### config.mk
export PLATFORM = asap7
export DESIGN_NAME = pc_fft2d_sequencer
export DESIGN_NICKNAME = d
export VERILOG_FILES = /design/src/rtl/pc_fft2d_sequencer.sv
export SDC_FILE = /design/constraint.sdc
export NUM_CORES = 1
export LEC_CHECK = 0
export BUFFER_PORTS_ARGS = -buffer_cell BUFx2_ASAP7_75t_R
export CAP_MARGIN = 20
export CORE_ASPECT_RATIO = 0.9
export CORE_UTILIZATION = 48
export CORNER = WC
export CTS_BUF_LIST = BUFx4_ASAP7_75t_R BUFx8_ASAP7_75t_R BUFx16f_ASAP7_75t_R
export CTS_CLUSTER_SIZE = 24
export DETAILED_ROUTE_END_ITERATION = 6
export GPL_ROUTABILITY_DRIVEN = 0
export HOLD_SLACK_MARGIN = 10.0
export PLACE_DENSITY_LB_ADDON = 0.15
export SLEW_MARGIN = 20
export SYNTH_ARGS = -nofsm -noshare
export SYNTH_HDL_FRONTEND = slang
export SYNTH_SLANG_ARGS = --single-unit
export TNS_END_PERCENT = 10
### constraint.sdc
# times in ps, capacitances in fF
create_clock -name clk -period 534 [get_ports clk]
set_input_delay 53.4 -clock clk [delete_from_list [all_inputs] [get_ports clk]]
set_output_delay 53.4 -clock clk [all_outputs]
set_load 2 [all_outputs]
### src/rtl/pc_fft2d_sequencer.sv
// rtl/pc_fft2d_sequencer.sv - phase-correlation frame sequencer sharing one 1D FFT core (optional PC_WATCHDOG_EN)
module pc_fft2d_sequencer #(
    parameter int N     = 128,
    parameter int LOG2N = 7
) (
    input  logic             clk,
    input  logic             rst_n,
    input  logic             start,
    output logic             busy,
    output logic             done,
    output logic [3:0]       phase,
    output logic             fft_start,
    output logic             fft_inverse,
    output logic             fft_col,
    output logic             fft_buf,
    output logic [LOG2N-1:0] line_idx,
    input  logic             fft_done,
    output logic             cps_start,
    input  logic             cps_done,
    output logic             peak_start,
    input  logic             peak_done,
    output logic [15:0]      frame_cnt
`ifdef PC_WATCHDOG_EN
    ,
    output logic             timeout
`endif
);

    typedef enum logic [3:0] {
        S_IDLE  = 4'd0,
        S_A_ROW = 4'd1,
        S_A_COL = 4'd2,
        S_B_ROW = 4'd3,
        S_B_COL = 4'd4,
        S_CPS   = 4'd5,
        S_I_ROW = 4'd6,
        S_I_COL = 4'd7,
        S_PEAK  = 4'd8,
        S_FIN   = 4'd9
    } state_t;

    state_t           state_q, state_d;
    logic [LOG2N-1:0] line_q, line_d;
    logic             issue_q, issue_d;
    logic             entry_q;
    logic [15:0]      frame_q;
    logic             line_done;
    logic             last_line;

    function automatic logic is_fft(input state_t s);
        return (s == S_A_ROW) || (s == S_A_COL) || (s == S_B_ROW) ||
               (s == S_B_COL) || (s == S_I_ROW) || (s == S_I_COL);
    endfunction

    // A done in the same cycle as its own start cannot belong to that line
    assign line_done = is_fft(state_q) && fft_done && !issue_q;
    assign last_line = (line_q == LOG2N'(N - 1));

`ifdef PC_WATCHDOG_EN
    logic [19:0] wd_q, wd_d;
    logic        timeout_q;
    logic        waiting;
    logic        handshake;
    logic        wd_trip;

    assign waiting   = (state_q != S_IDLE) && (state_q != S_FIN);
    assign handshake = fft_start || fft_done || cps_start || cps_done ||
                       peak_start || peak_done;
    assign wd_trip   = waiting && !handshake && (wd_q == 20'hFFFFF);
`endif

    always_comb begin
        state_d = state_q;
        line_d  = line_q;
        issue_d = 1'b0;
        case (state_q)
            S_IDLE: begin
                if (start) begin
                    state_d = S_A_ROW;
                    line_d  = '0;
                    issue_d = 1'b1;
                end
            end
            S_A_ROW, S_A_COL, S_B_ROW, S_B_COL, S_I_ROW, S_I_COL: begin
                if (line_done) begin
                    if (last_line) begin
                        line_d = '0;
                        case (state_q)
                            S_A_ROW: state_d = S_A_COL;
                            S_A_COL: state_d = S_B_ROW;
                            S_B_ROW: state_d = S_B_COL;
                            S_B_COL: state_d = S_CPS;
                            S_I_ROW: state_d = S_I_COL;
                            default: state_d = S_PEAK;
                        endcase
                        issue_d = is_fft(state_d);
                    end else begin
                        line_d  = line_q + LOG2N'(1);
                        issue_d = 1'b1;
                    end
                end
            end
            S_CPS: begin
                if (cps_done) begin
                    state_d = S_I_ROW;
                    issue_d = 1'b1;
                end
            end
            S_PEAK: begin
                if (peak_done) state_d = S_FIN;
            end
            S_FIN:   state_d = S_IDLE;
            default: state_d = S_IDLE;
        endcase
`ifdef PC_WATCHDOG_EN
        if (wd_trip) begin
            state_d = S_FIN;
            line_d  = '0;
            issue_d = 1'b0;
        end
`endif
    end

`ifdef PC_WATCHDOG_EN
    always_comb begin
        wd_d = wd_q + 20'd1;
        if (!waiting || handshake || (state_d != state_q)) wd_d = '0;
    end

    always_ff @(posedge clk or negedge rst_n) begin
        if (!rst_n) begin
            wd_q      <= '0;
            timeout_q <= 1'b0;
        end else begin
            wd_q <= wd_d;
            if (state_q == S_IDLE && start) timeout_q <= 1'b0;
            else if (wd_trip)               timeout_q <= 1'b1;
        end
    end

    assign timeout = timeout_q;
`endif

    always_ff @(posedge clk or negedge rst_n) begin
        if (!rst_n) begin
            state_q <= S_IDLE;
            line_q  <= '0;
            issue_q <= 1'b0;
            entry_q <= 1'b0;
            frame_q <= '0;
        end else begin
            state_q <= state_d;
            line_q  <= line_d;
            issue_q <= issue_d;
            entry_q <= (state_d != state_q);
`ifdef PC_WATCHDOG_EN
            // an aborted frame still reports done but is not counted
            if (state_q == S_FIN && !timeout_q) frame_q <= frame_q + 16'd1;
`else
            if (state_q == S_FIN) frame_q <= frame_q + 16'd1;
`endif
        end
    end

    assign busy        = (state_q != S_IDLE);
    assign done        = (state_q == S_FIN);
    assign phase       = state_q;
    assign fft_start   = issue_q;
    assign line_idx    = line_q;
    assign fft_col     = (state_q == S_A_COL) || (state_q == S_B_COL) || (state_q == S_I_COL);
    assign fft_buf     = (state_q == S_B_ROW) || (state_q == S_B_COL);
    assign fft_inverse = (state_q == S_I_ROW) || (state_q == S_I_COL);
    assign cps_start   = entry_q && (state_q == S_CPS);
    assign peak_start  = entry_q && (state_q == S_PEAK);
    assign frame_cnt   = frame_q;

endmodule

# == Word level (Yosys, flattened, before mapping) ==
# Index checks and enable logic that the tools add are counted.
# classes
addsub,2
n_eq_ne,19
n_mux,19
reduce_logical,24
# ops
operator,n
$mux W4,8
$eq A4 B3 Y1 const B,7
$mux W7,3
$pmux W4 S5,1
$add A16 B1 Y16 const B,1
$eq A4 B2 Y1 const B,4
$pmux W4 S4,1
$logic_or A1 B1 Y1,14
$pmux W7 S2,1
$eq A4 B1 Y1 const B,2
$eq A4 B4 Y1 const B,2
$add A7 B1 Y7 const B,1
$eq A7 B7 Y1 const B,1
$reduce_or A6 Y1,1
$logic_and A1 B1 Y1,4
$logic_not A4 Y1,1
$mux W1,4
$ne A2 B2 Y1 const B,2
$ne A4 B4 Y1,1
$reduce_bool A4 Y1,1
$pmux W1 S3,1
$reduce_and A3 Y1,1
$reduce_bool A2 Y1,1
$logic_not A1 Y1,1
# word_totals
reg_bits,29
inputBits,6
wordCells,69

# == Logic depth before layout (Yosys ltp) ==
# Gate-level depths: netlist (run 1).
# depth
depth_word,19
ltp_mapped,8
depth_no_buf,5

# == Worst setup path after synthesis (run 1) ==
# No wires, ideal clock.
# synth_timing
path_kind,reg2reg
startpoint,"register state_q[2], in the netlist phase[2]"
endpoint,"register frame_q[15], in the netlist frame_cnt[15]"
setup_time_ps,38.0
arrival_ps,430.0
required_ps,496.0
setup_slack_ps,66.0
stages_incl_launch_ff,7
period_less_slack_ps,468.0
cell_sequence,DFFASRHQNx1 INVx2 OR5x1 OR4x1 BUFx3 OR5x1 XNOR2x1
# synth_between
elab_chain_len,1
# synth_rtl
item,line_no,text
start: declaration,42,"state_t state_q, state_d;"
start signal: assignment,152,state_q <= state_d;
$eq A4 B4 Y1,160,if (state_q == S_FIN) frame_q <= frame_q + 16'd1;
end signal: assignment,160,
end: declaration,46,logic [15:0] frame_q;
# No other way between the ends.
# A chain may end at the register's enable or synchronous reset.

# == Final worst setup path (run 1) ==
# layout_timing
startpoint,"register state_q[0], in the netlist phase[0]"
endpoint,output fft_buf
# layout_between
elab_chain_len,2
# layout_rtl
item,line_no,text
$eq A4 B2 Y1 or $eq A4 B3 Y1 (tied branches),171,assign fft_buf = (state_q == S_B_ROW) || (state_q == S_B_COL);
$logic_or A1 B1 Y1 (*),171,
end: declaration,15,"output logic fft_buf,"
# Every way passes the cells marked *; elsewhere a longest branch is shown, timed or not.

==> results.ini, run 1 <==
[pwr]
vdd_ir_drop_max_uv=1459
cellLeakagePower_uw=0.3753
sequentialPowerShare_pct=35.6
netSwitchingFraction_pct=37.03
power_density_nw_per_um2=4861
cell_internal_pwr_uw=98.08
p_sw_uw=57.89
clkPwrFrac_pct=24.9
combinationalPowerShare_pct=39.5

[synth]
yosys_warnings=1
synth_cell_types=28
synthesis.area_um2=25.94
async_reset_ff_share_pct=100.0
syn_inst=183
ys_seq_area_share_pct=42.38
syn_area_per_cell_um2=0.1417
synth_seq_cells=29
synth_flop_cell=DFFASRHQNx1

[setup_path]
endpoint_kind=output port
cp.required_ps=481
worstSetupPathType=reg -> out
cp_max_fo=10
start_kind=flop
arrival_ps=443

[sta]
setup_viol=0
slew_headroom_pct=39.45
slew_violations=0
max_freq_ghz=2.014
fin_crit_sh_pct=93.00
setup_slack_ps=37.37
tns_ps=0
fin_crit_ps=496.6
clock_skew_ps=4.063
hold_viol=0
tightest_slew_ps=193.8
rsz0062_at_grt=no

[cells_and_area]
seqCellArea_um2=10.99
layout-drive-gt1-share_pct=39.84
n_antenna_cell=0
fillers=317
area_delta_synth_final_pct=24.00
multiInputGateArea_um2=12.73
nets=261

[clock_network]
cts_tree=done
cts_buffer_depth=2
cts_root_buf=BUFx4
cts_sinks=29
insertion_delay_ps=77
htreeDepth=2
cts_made_buffers=5
clk_pin_slew_ps=29

[die]
rows=25
design.die.area_um2=87.47
start_util_pct=49.76
fp.coreArea_um2=52.12
num_io_pins=41
die_w_um=9.748
die_height_um=8.973

[job]
maxCapViolCount=0

[global_route]
overflow=0
grt_max_degree=30
grt_util_all_layers_pct=7.002
grt_pass1_wl_um=787
grt_pass1_vias=1715

[min_path]
holdCritPathClass=in -> reg

[run_status]
status=finished clean

[route]
vias_per_cell=6.065
dr_total_vias=1856
wire_per_inst_um=1.542
dr.pass1.iters=4
drc_errors=0
antenna_left=0
wl_um=472
drt_iter0_markers=37

[placement]
hpwl_um=356.9
place_ws_ps=48.17
portBuffers=40

-- layout by cell type (no fill, tap or decap) --
cell         count
AND2x2          11
AND3x1           3
AND4x1           5
AO21x1           9
AO221x1          2
AO222x2          1
AO31x2           1
AOI221x1         1
BUFx2           47
BUFx4            6
BUFx8            1
DFFASRHQNx1     29
INVx1           30
INVx2            2
INVx3            1
NAND2x1          4
NOR2x1           5
NOR3x1           3
OA211x2          4
OA21x2           9
OA31x2           1
OAI21x1          6
OR2x2            3
OR3x1           10
OR4x1           10
OR5x1            4
TIEHIx1         29
XNOR2x1          4
XNOR2x2         13
XOR2x2           2
-- synthesized netlist by cell type, drive strengths merged (2+ instances only) --
| cell type | instances | area [µm²] |
|---|---|---|
| AND4 | 5 | 0.5103 |
| OR3 | 10 | 0.8748 |
| OA21 | 9 | 0.9185 |
| BUF | 10 | 0.7436 |
| NOR3 | 3 | 0.4811 |
| AO221 | 2 | 0.2916 |
| AND3 | 3 | 0.2624 |
| NOR2 | 5 | 0.4374 |
| XOR2 | 2 | 0.3208 |
| OR5 | 4 | 0.4666 |
| XNOR2 | 17 | 2.785 |
| OA211 | 4 | 0.4666 |
| OR2 | 3 | 0.2624 |
| DFFASRHQN | 29 | 10.99 |
| OAI21 | 6 | 0.6998 |
| AO21 | 9 | 0.7873 |
| NAND2 | 4 | 0.3499 |
| OR4 | 10 | 1.021 |
| AND2 | 11 | 0.9623 |
| INV | 32 | 1.429 |
-- timing repair --
action / in CTS / in global routing
gates resized for setup: 0 / 0
setup buffers: 0 / 0
hold buffers: 1 / 0
endpoints found under the hold margin: 2 / 0
-- path summary, 6_finish.rpt --
path	from	to	slack, ps	depth (start not counted)
max in group asynchronous	rst_n	phase[1]$_DFF_PN0_	459	2
max	phase[0]$_DFF_PN0_	fft_buf	37	7
max reg2reg	frame_cnt[0]$_DFFE_PN0P_	frame_cnt[15]$_DFFE_PN0P_	46	5
min	cps_done	fft_start$_DFF_PN0_	21	2
min in group asynchronous	rst_n	frame_cnt[6]$_DFFE_PN0P_	29	2
min reg2reg	frame_cnt[15]$_DFFE_PN0P_	frame_cnt[15]$_DFFE_PN0P_	102	2
-- sequential cells by signal (all words and copies together), names as in the netlist --
signal / cells
frame_cnt: 16
fft_start: 1
entry_q: 1
phase: 4
line_idx: 7
-- metrics by stage --
step | cell area, µm² | utilization, % | cells | hold WS, ps | total power (µW)
2_1_floorplan | 27.16 | - | 211 | 25.15 | 104.3
3_3_place_gp | 31.23 | 59.92 | 297 | 99.78 | 118.1
3_5_place_dp | 31.23 | 59.92 | 297 | 99.42 | 118.4
4_1_cts | 32.16 | 61.71 | 306 | 19.15 | 157.3
5_1_grt | 32.16 | 61.71 | 306 | 17.40 | 162.9
6_report | 32.16 | 61.71 | 306 | 21.45 | 156.3
-- area by class of cell --
| type | instances | area share, % |
|---|---|---|
| inverter | 32 | 4.442 |
| clock inverter | 1 | 0.2267 |
| sequential | 29 | 34.18 |
| tie | 29 | 3.944 |
| multi-input combinational | 111 | 39.57 |
| tap | 50 | 4.533 |
| clock buffer | 7 | 2.448 |
| timing repair buffer | 47 | 10.65 |
-- power groups by stage --
stage	Sequential [µW]	Combinational [µW]	Clock, µW
3_5_place_dp	56.6	61.9	0
2_1_floorplan	55.1	49.2	0
3_3_place_gp	56.3	61.8	0
4_1_cts	55.6	62.1	39.5
5_1_grt	56.5	65.3	41.1
6_report	55.6	61.8	39.0
-- metal layers --
metal	track usage (%)	vias up	wire [µm]
M1	-	720	-
M2	17.71	1005	204
M3	11.51	109	204
M4	3.022	22	47
M5	2.264	0	16
M6	0	0	0
M7	0	-	0
-- logic make-up (layout without fill, tap and decap cells) --
group	Yosys count	in the layout	synth area share [%]
xor+xnor	19	19	11.97
flops	29	29	42.38
other cells	1	29	0.1686
simple gates	58	58	21.70
compound gates	34	34	15.40
buf+inv	42	87	8.375
-- worst max-delay path, stage by stage (launching register included) --
cell and delay [ps]:
DFFASRHQNx1 97, BUFx2 57, INVx1 34, BUFx2 51
AND3x1 42, AO21x1 25, AND2x2 28, BUFx2 30
(Power assumes the default switching activity.)
==> run 2: changes to the inputs <==
--- a/config.mk
+++ b/config.mk
@@ -6,4 +6,5 @@
 export NUM_CORES = 1
 export LEC_CHECK = 0
+export ABC_AREA = 1
 export BUFFER_PORTS_ARGS = -buffer_cell BUFx2_ASAP7_75t_R
 export CAP_MARGIN = 20
==> constraint.sdc (replaced) <==
# times in ps, capacitances in fF
create_clock -name clk -period 534 [get_ports clk]
set_input_delay 26.7 -clock clk [delete_from_list [all_inputs] [get_ports clk]]
set_output_delay 26.7 -clock clk [all_outputs]
set_load 2 [all_outputs]
==> run 2 against run 1 <==
Net effect:
- combinational power is 12% lower
- clock power hardly changed
- final area is 4.5% higher
- critical path depth stayed put
- hold slack worse by 5.7 ps
- utilization is 0.57 points lower
- power is 11% lower
- critical path type is now reg -> reg
==> results.ini, run 2 <==
[run_status]
status=finished clean

[sta]
slew_headroom_pct=38.20  ; -1.2 points
fin_crit_ps=475.7  ; -20.89 ps
hold_viol=0  ; unchanged
tightest_slew_ps=197.7  ; +3.973 ps
clock_skew_ps=4.018  ; -0.04494 ps
slew_violations=0  ; unchanged
rsz0062_at_grt=no
fin_crit_sh_pct=89.09  ; -3.9 points
setup_viol=0  ; unchanged
max_freq_ghz=2.102  ; +4.4%
tns_ps=0  ; unchanged

[cells_and_area]
multiInputGateArea_um2=13.37  ; +5.0%
nets=282  ; +8.0%
largest_reg_flops=16  ; unchanged
fin_cells=329  ; +7.5%
final_cell_mix=46 x BUFx2, 41 x INVx1, 29 x DFFASRHQNx1, 29 x TIEHIx1, 21 x NAND2x1
layout-drive-gt1-share_pct=33.94  ; -5.9 points
area_delta_synth_final_pct=24.53
n_antenna_cell=0  ; unchanged
final_common_cell=BUFx2
seqCellArea_um2=10.99  ; unchanged
fillers=330  ; +4.1%

[setup_path]
cp.required_ps=583  ; +102 ps
start_kind=flop
cp_max_fo=8  ; -2
rr_endpoint=line_idx[2]$_DFFE_PN0P_
reg2reg_slack_ps=58  ; +12 ps
endpoint_kind=flop
worstSetupPathType=reg -> reg
ff2ff_path_depth=7  ; +2
rr_startpoint=phase[0]$_DFF_PN0_
arrival_ps=524  ; +81 ps

[pwr]
power_density_nw_per_um2=4150  ; -15%
cellLeakagePower_uw=0.3725  ; -0.75%
sequentialPowerShare_pct=33.0  ; -2.6 points
netSwitchingFraction_pct=41.63  ; +4.6 points
cell_internal_pwr_uw=81.04  ; -17%
clkPwrFrac_pct=28.2  ; +3.3 points
p_sw_uw=58.07  ; +0.30%
vdd_ir_drop_max_uv=1582  ; +8.4%
combinationalPowerShare_pct=38.9  ; -0.6 points

[synth]
yosys_warnings=1  ; unchanged
syn_area_per_cell_um2=0.1370  ; -3.3%
syn_inst=197  ; +7.7%
synth_area_leader_cell=DFFASRHQNx1
ys_top_cells_by_area=DFFASRHQNx1 41%, XOR2x2 7.1%, NAND2x1 6.8%, INVx1 6.6%, NOR2x1 4.9%
synth_seq_cells=29  ; unchanged
yosys-top-cells-count=41 x INVx1, 29 x DFFASRHQNx1, 21 x NAND2x1, 15 x NOR2x1, 12 x XOR2x2
ys_seq_area_share_pct=40.73  ; -1.6 points
synth_cell_types=33  ; +18%
async_reset_ff_share_pct=100.0  ; unchanged
synth_most_common_cell=INVx1
synthesis.area_um2=26.99  ; +4.0%
yosys.area.top_type_share_pct=40.73  ; -1.6 points
synth_flop_cell=DFFASRHQNx1

[route]
antenna_left=0  ; unchanged
wire_per_inst_um=1.441  ; -6.6%
dr_total_vias=1850  ; -0.32%
m2_length_um=209  ; +2.5%
dr.pass1.iters=4  ; unchanged
wl_um=474  ; +0.42%
drc_errors=0  ; unchanged
wl_m4_um=43  ; -8.5%
drt_iter0_markers=29  ; -22%
route.m3.wl_um=201  ; -1.5%
vias_per_cell=5.623  ; -7.3%

[clock_network]
cts_tree=done
cts_buffer_depth=2  ; unchanged
cts_sinks=29  ; unchanged
cts_made_buffers=5  ; unchanged
insertion_delay_ps=77  ; about the same
clk_pin_slew_ps=30  ; about the same
htreeDepth=2  ; unchanged
cts_root_buf=BUFx4
cts_setup_buffers=0  ; unchanged
cts_resized=0  ; unchanged

[placement]
portBuffers=40  ; unchanged
dp_cells=316  ; +6.4%
hpwl_um=367.6  ; +3.0%

[min_path]
hold_start=cps_done
min_to=phase[1]$_DFF_PN0_
holdCritPathClass=in -> reg
hold_depth=4  ; +2

[die]
fp.coreArea_um2=54.97  ; +5.5%
die_w_um=9.903  ; +1.6%
design.die.area_um2=90.25  ; +3.2%
num_io_pins=41  ; unchanged
rows=26  ; +4.0%
die_height_um=9.113  ; +1.6%
start_util_pct=49.10  ; -0.66 points

[global_route]
grt_pass1_vias=1806  ; +5.3%
grt_pass1_wl_um=795  ; +1.0%
overflow=0  ; unchanged
grt_max_degree=29  ; -3.3%
grt_util_all_layers_pct=7.014  ; +0.012 points

[job]
maxCapViolCount=0  ; unchanged

-- run 2: changes by cell type after synthesis, moves of 7 or more --
cell	before	now
AOI21x1	0	9
XOR2x2	2	12
XNOR2x2	13	1
INVx1	30	41
NOR2x1	5	15
OR4x1	10	1
NAND2x1	4	21
OR3x1	10	3
BUFx2	9	1
-- run 2: metrics by stage --
step / setup WS, ps / total power, µW / area [µm²] / utilization, % / hold WS, ps
floorplan: 92.07 / 91.97 / 28.21 / - / -1.548
global placement: 71.16 / 100.1 / 32.38 / 58.91 / 74.07
detailed placement: 57.49 / 100.4 / 32.38 / 58.91 / 74.08
CTS: 58.63 / 140.2 / 33.61 / 61.14 / 14.41
global route: 34.90 / 145.5 / 33.61 / 61.14 / 13.52
finish: 58.26 / 139.5 / 33.61 / 61.14 / 15.70
-- run 2: cell families after synthesis --
family	share of synthesized area, %
buffers and inverters	9.562
xor gates and xnor gates	7.726
and+or+nand+nor	27.61
other	0.1621
DFF	40.73
AOI/OAI and AO/OA	14.21
-- run 2: critical path, stage by stage, from the launching register on --
cell	delay (ps)
DFFASRHQNx1	142
NAND2x1	51
NAND2x1	34
AOI21x1	64
NOR2x1	56
INVx2	27
AO21x1	30
AND3x2	40
-- run 2: cell type report --
class	instances	area share (%)
sequential	29	32.71
timing repair buffer	46	9.978
tap	52	4.512
multi-input combinational	118	39.78
tie	29	3.774
clock buffer	7	2.343
clock inverter	1	0.2169
inverter	47	6.681
-- run 2: layer usage --
metal / part of all wire, % / GRT usage (%) / vias up
M3: 42 / 12.61 / 81
M4: 9.1 / 3.677 / 22
M2: 44 / 15.86 / 1011
M7: 0 / 0 / -
M1: - / - / 736
M5: 4.0 / 2.315 / 0
M6: 0 / 0 / 0
-- run 2: power groups by stage --
stage          sequential, µW  combinational (µW)  clock (µW)
2_1_floorplan            44.2                47.7           0
4_1_cts                  45.9                54.4        39.9
6_report                 46.0                54.2        39.3
5_1_grt                  46.2                57.6        41.8
3_5_place_dp             46.7                53.7           0
3_3_place_gp             46.7                53.5           0
-- run 2: worst max-delay path by stage --
| stage | from | to | slack, ps | cells past startpoint |
|---|---|---|---|---|
| after floorplan | phase[3]$_DFF_PN0_ | entry_q$_DFF_PN0_ | 92 | 8 |
| after global placement | phase[0]$_DFF_PN0_ | line_idx[2]$_DFFE_PN0P_ | 71 | 7 |
| after detailed placement | phase[3]$_DFF_PN0_ | entry_q$_DFF_PN0_ | 57 | 8 |
| after CTS | phase[0]$_DFF_PN0_ | line_idx[2]$_DFFE_PN0P_ | 59 | 7 |
| after global routing | phase[2]$_DFF_PN0_ | entry_q$_DFF_PN0_ | 35 | 8 |
| final | phase[0]$_DFF_PN0_ | line_idx[2]$_DFFE_PN0P_ | 58 | 7 |
-- run 2: timing repair --
action	CTS	global route
endpoints found under the hold margin	29	0
setup endpoints to repair	0	0
hold buffers	5	0
==> run 3: changes to the inputs <==
==> constraint.sdc (replaced) <==
# times in ps, capacitances in fF
create_clock -name clk -period 534 [get_ports clk]
set_input_delay 106.8 -clock clk [delete_from_list [all_inputs] [get_ports clk]]
set_output_delay 106.8 -clock clk [all_outputs]
set_load 2 [all_outputs]
==> run 3 against run 2 <==
Net effect:
- die area unchanged
- final area increased by 0.56%
- fmax decreased by 5.5%
- critical path depth decreased by 1
- sequential share of layout area decreased by 0.18 points
- global-route usage decreased by 0.11 points
- count of clock-buffer cells in the layout unchanged
- critical path type is now reg -> out
- critical endpoint is now peak_start
==> results.ini, run 3 (synthesis gave the netlist of run 2 again) <==
[sta]
rsz0062_at_grt=no
tightest_slew_ps=194.5  ; -3.280 ps
fin_crit_ps=503.2  ; +27.51 ps
tns_ps=0  ; unchanged
fin_crit_sh_pct=94.24  ; +5.2 points
max_freq_ghz=1.987  ; -5.5%
setup_viol=0  ; unchanged
whs_ps=59.69  ; +43.99 ps
hold_viol=0  ; unchanged
slew_violations=0  ; unchanged
clock_skew_ps=3.924  ; -0.09415 ps
slew_headroom_pct=39.23  ; +1.0 points

[die]
design.die.area_um2=90.25  ; unchanged
fp.coreArea_um2=54.97  ; unchanged
start_util_pct=49.10  ; unchanged
rows=26  ; unchanged
die_w_um=9.903  ; unchanged
die_height_um=9.113  ; unchanged
num_io_pins=41  ; unchanged

[setup_path]
cp_cell_sequence=INVx4 > NAND2x1 > INVx1 > NAND2x1 > NOR2x1 > BUFx2
crit_start=phase[3]$_DFF_PN0_
endpoint_kind=output port
cp.required_ps=427  ; -156 ps
path_buf_inv=3  ; +2
cp_max_fo=4  ; -4
start_kind=flop
rr_startpoint=phase[3]$_DFF_PN0_
cpLargestDelayFamily=flip-flops
crit_top_cell=NAND2x1
crit_path_top_delay_cell=DFFASRHQNx1
worstSetupPathType=reg -> out
slowest_delay_ps=116  ; -26 ps
arrival_ps=396  ; -128 ps

[cells_and_area]
seqCellArea_um2=10.99  ; unchanged
final_cell_mix=45 x BUFx2, 41 x INVx1, 29 x DFFASRHQNx1, 29 x TIEHIx1, 21 x NAND2x1
area_delta_synth_final_pct=25.23
largest_reg_flops=16  ; unchanged
fillers=332  ; +0.61%
n_antenna_cell=0  ; unchanged
final_common_cell=BUFx2
multiInputGateArea_um2=13.37  ; unchanged
fin_cells=331  ; +0.61%
layout-drive-gt1-share_pct=34.41  ; +0.47 points
nets=284  ; +0.71%

[job]
maxCapViolCount=0  ; unchanged

[route]
antenna_left=0  ; unchanged
dr_total_vias=1848  ; -0.11%
wl_um=471  ; -0.63%
dr.pass1.iters=4  ; unchanged
drt_iter0_markers=28  ; -3.4%
wire_per_inst_um=1.423  ; -1.2%
vias_per_cell=5.583  ; -0.71%
drc_errors=0  ; unchanged

[clock_network]
cts_buffer_depth=2  ; unchanged
htreeDepth=2  ; unchanged
cts_resized=0  ; unchanged
cts_tree=done
cts_root_buf=BUFx4
clk_pin_slew_ps=30  ; about the same
cts_made_buffers=5  ; unchanged
insertion_delay_ps=77  ; about the same
cts_sinks=29  ; unchanged
cts_hold_buf=0  ; -5

[pwr]
power_density_nw_per_um2=4179  ; +0.70%
cellLeakagePower_uw=0.3794  ; +1.8%
vdd_ir_drop_max_uv=1747  ; +10%
power_uw=141.2  ; +1.3%

[run_status]
status=finished clean

[global_route]
grt_util_all_layers_pct=6.908  ; -0.11 points
grt_pass1_wl_um=788  ; -0.88%
grt_busiest_layer=M2
use_m3_pct=12.61  ; unchanged
grt_pass1_vias=1792  ; -0.78%
use_m4_pct=3.543  ; -0.13 points
use_m2_pct=15.37  ; -0.49 points
overflow=0  ; unchanged
grt_max_degree=30  ; +3.4%

[placement]
hpwl_um=367.6  ; unchanged
dp_cells=316  ; unchanged
portBuffers=40  ; unchanged

[min_path]
holdCritPathClass=in -> async

run 3: changes by cell type in the layout (fill, tap and decap cells not counted), sizes merged:
cell / delta
BUF: +2
run 3: final timing paths:
check / endpoint / slack, ps / depth (start not counted)
min in group clk: line_idx[3]$_DFFE_PN0P_ / 91 / 1
worst min register to register: line_idx[3]$_DFFE_PN0P_ / 91 / 1
max in group asynchronous: line_idx[5]$_DFFE_PN0P_ / 429 / 1
worst max-delay path: peak_start / 31 / 6
worst min-delay path: frame_cnt[15]$_DFFE_PN0P_ / 60 / 1
worst max register to register: entry_q$_DFF_PN0_ / 48 / 9
run 3: per-stage QoR:
step / area (µm²) / util [%] / worst slack (ps)
3_3_place_gp: 32.38 / 58.91 / 71.16
3_5_place_dp: 32.38 / 58.91 / 57.49
5_1_grt: 33.80 / 61.49 / 11.16
2_1_floorplan: 28.21 / - / 92.07
4_1_cts: 33.40 / 60.77 / 6.262
6_report: 33.80 / 61.49 / 30.75
run 3: layer usage:
layer,vias up,routed length [µm],part of all wire (%)
M3,84,206,44
M6,0,0,0
M4,24,42,8.9
M2,1000,201,43
M7,-,0,0
M5,0,21,4.5
M1,740,-,-
run 3: cell type report:
class / count / area share [%]
multi-input cells: 118 / 39.56
clock inverters: 1 / 0.2157
flip-flops and latches: 29 / 32.53
tie cells: 29 / 3.753
repair buffers: 48 / 10.48
clock buffers: 7 / 2.330
well taps: 52 / 4.487
inverters: 47 / 6.644
run 3: power by group:
group / switching (µW) / total [µW] / internal [µW]
Clock: 18.0 / 39.2 / 21.3
Combinational: 35.9 / 57.8 / 21.6
Sequential: 4.81 / 44.2 / 39.4
run 3: what timing repair did:
item / CTS / global route
cloned: 0 / 0
setup endpoints to repair: 1 / 1
setup buffers: 2 / 5
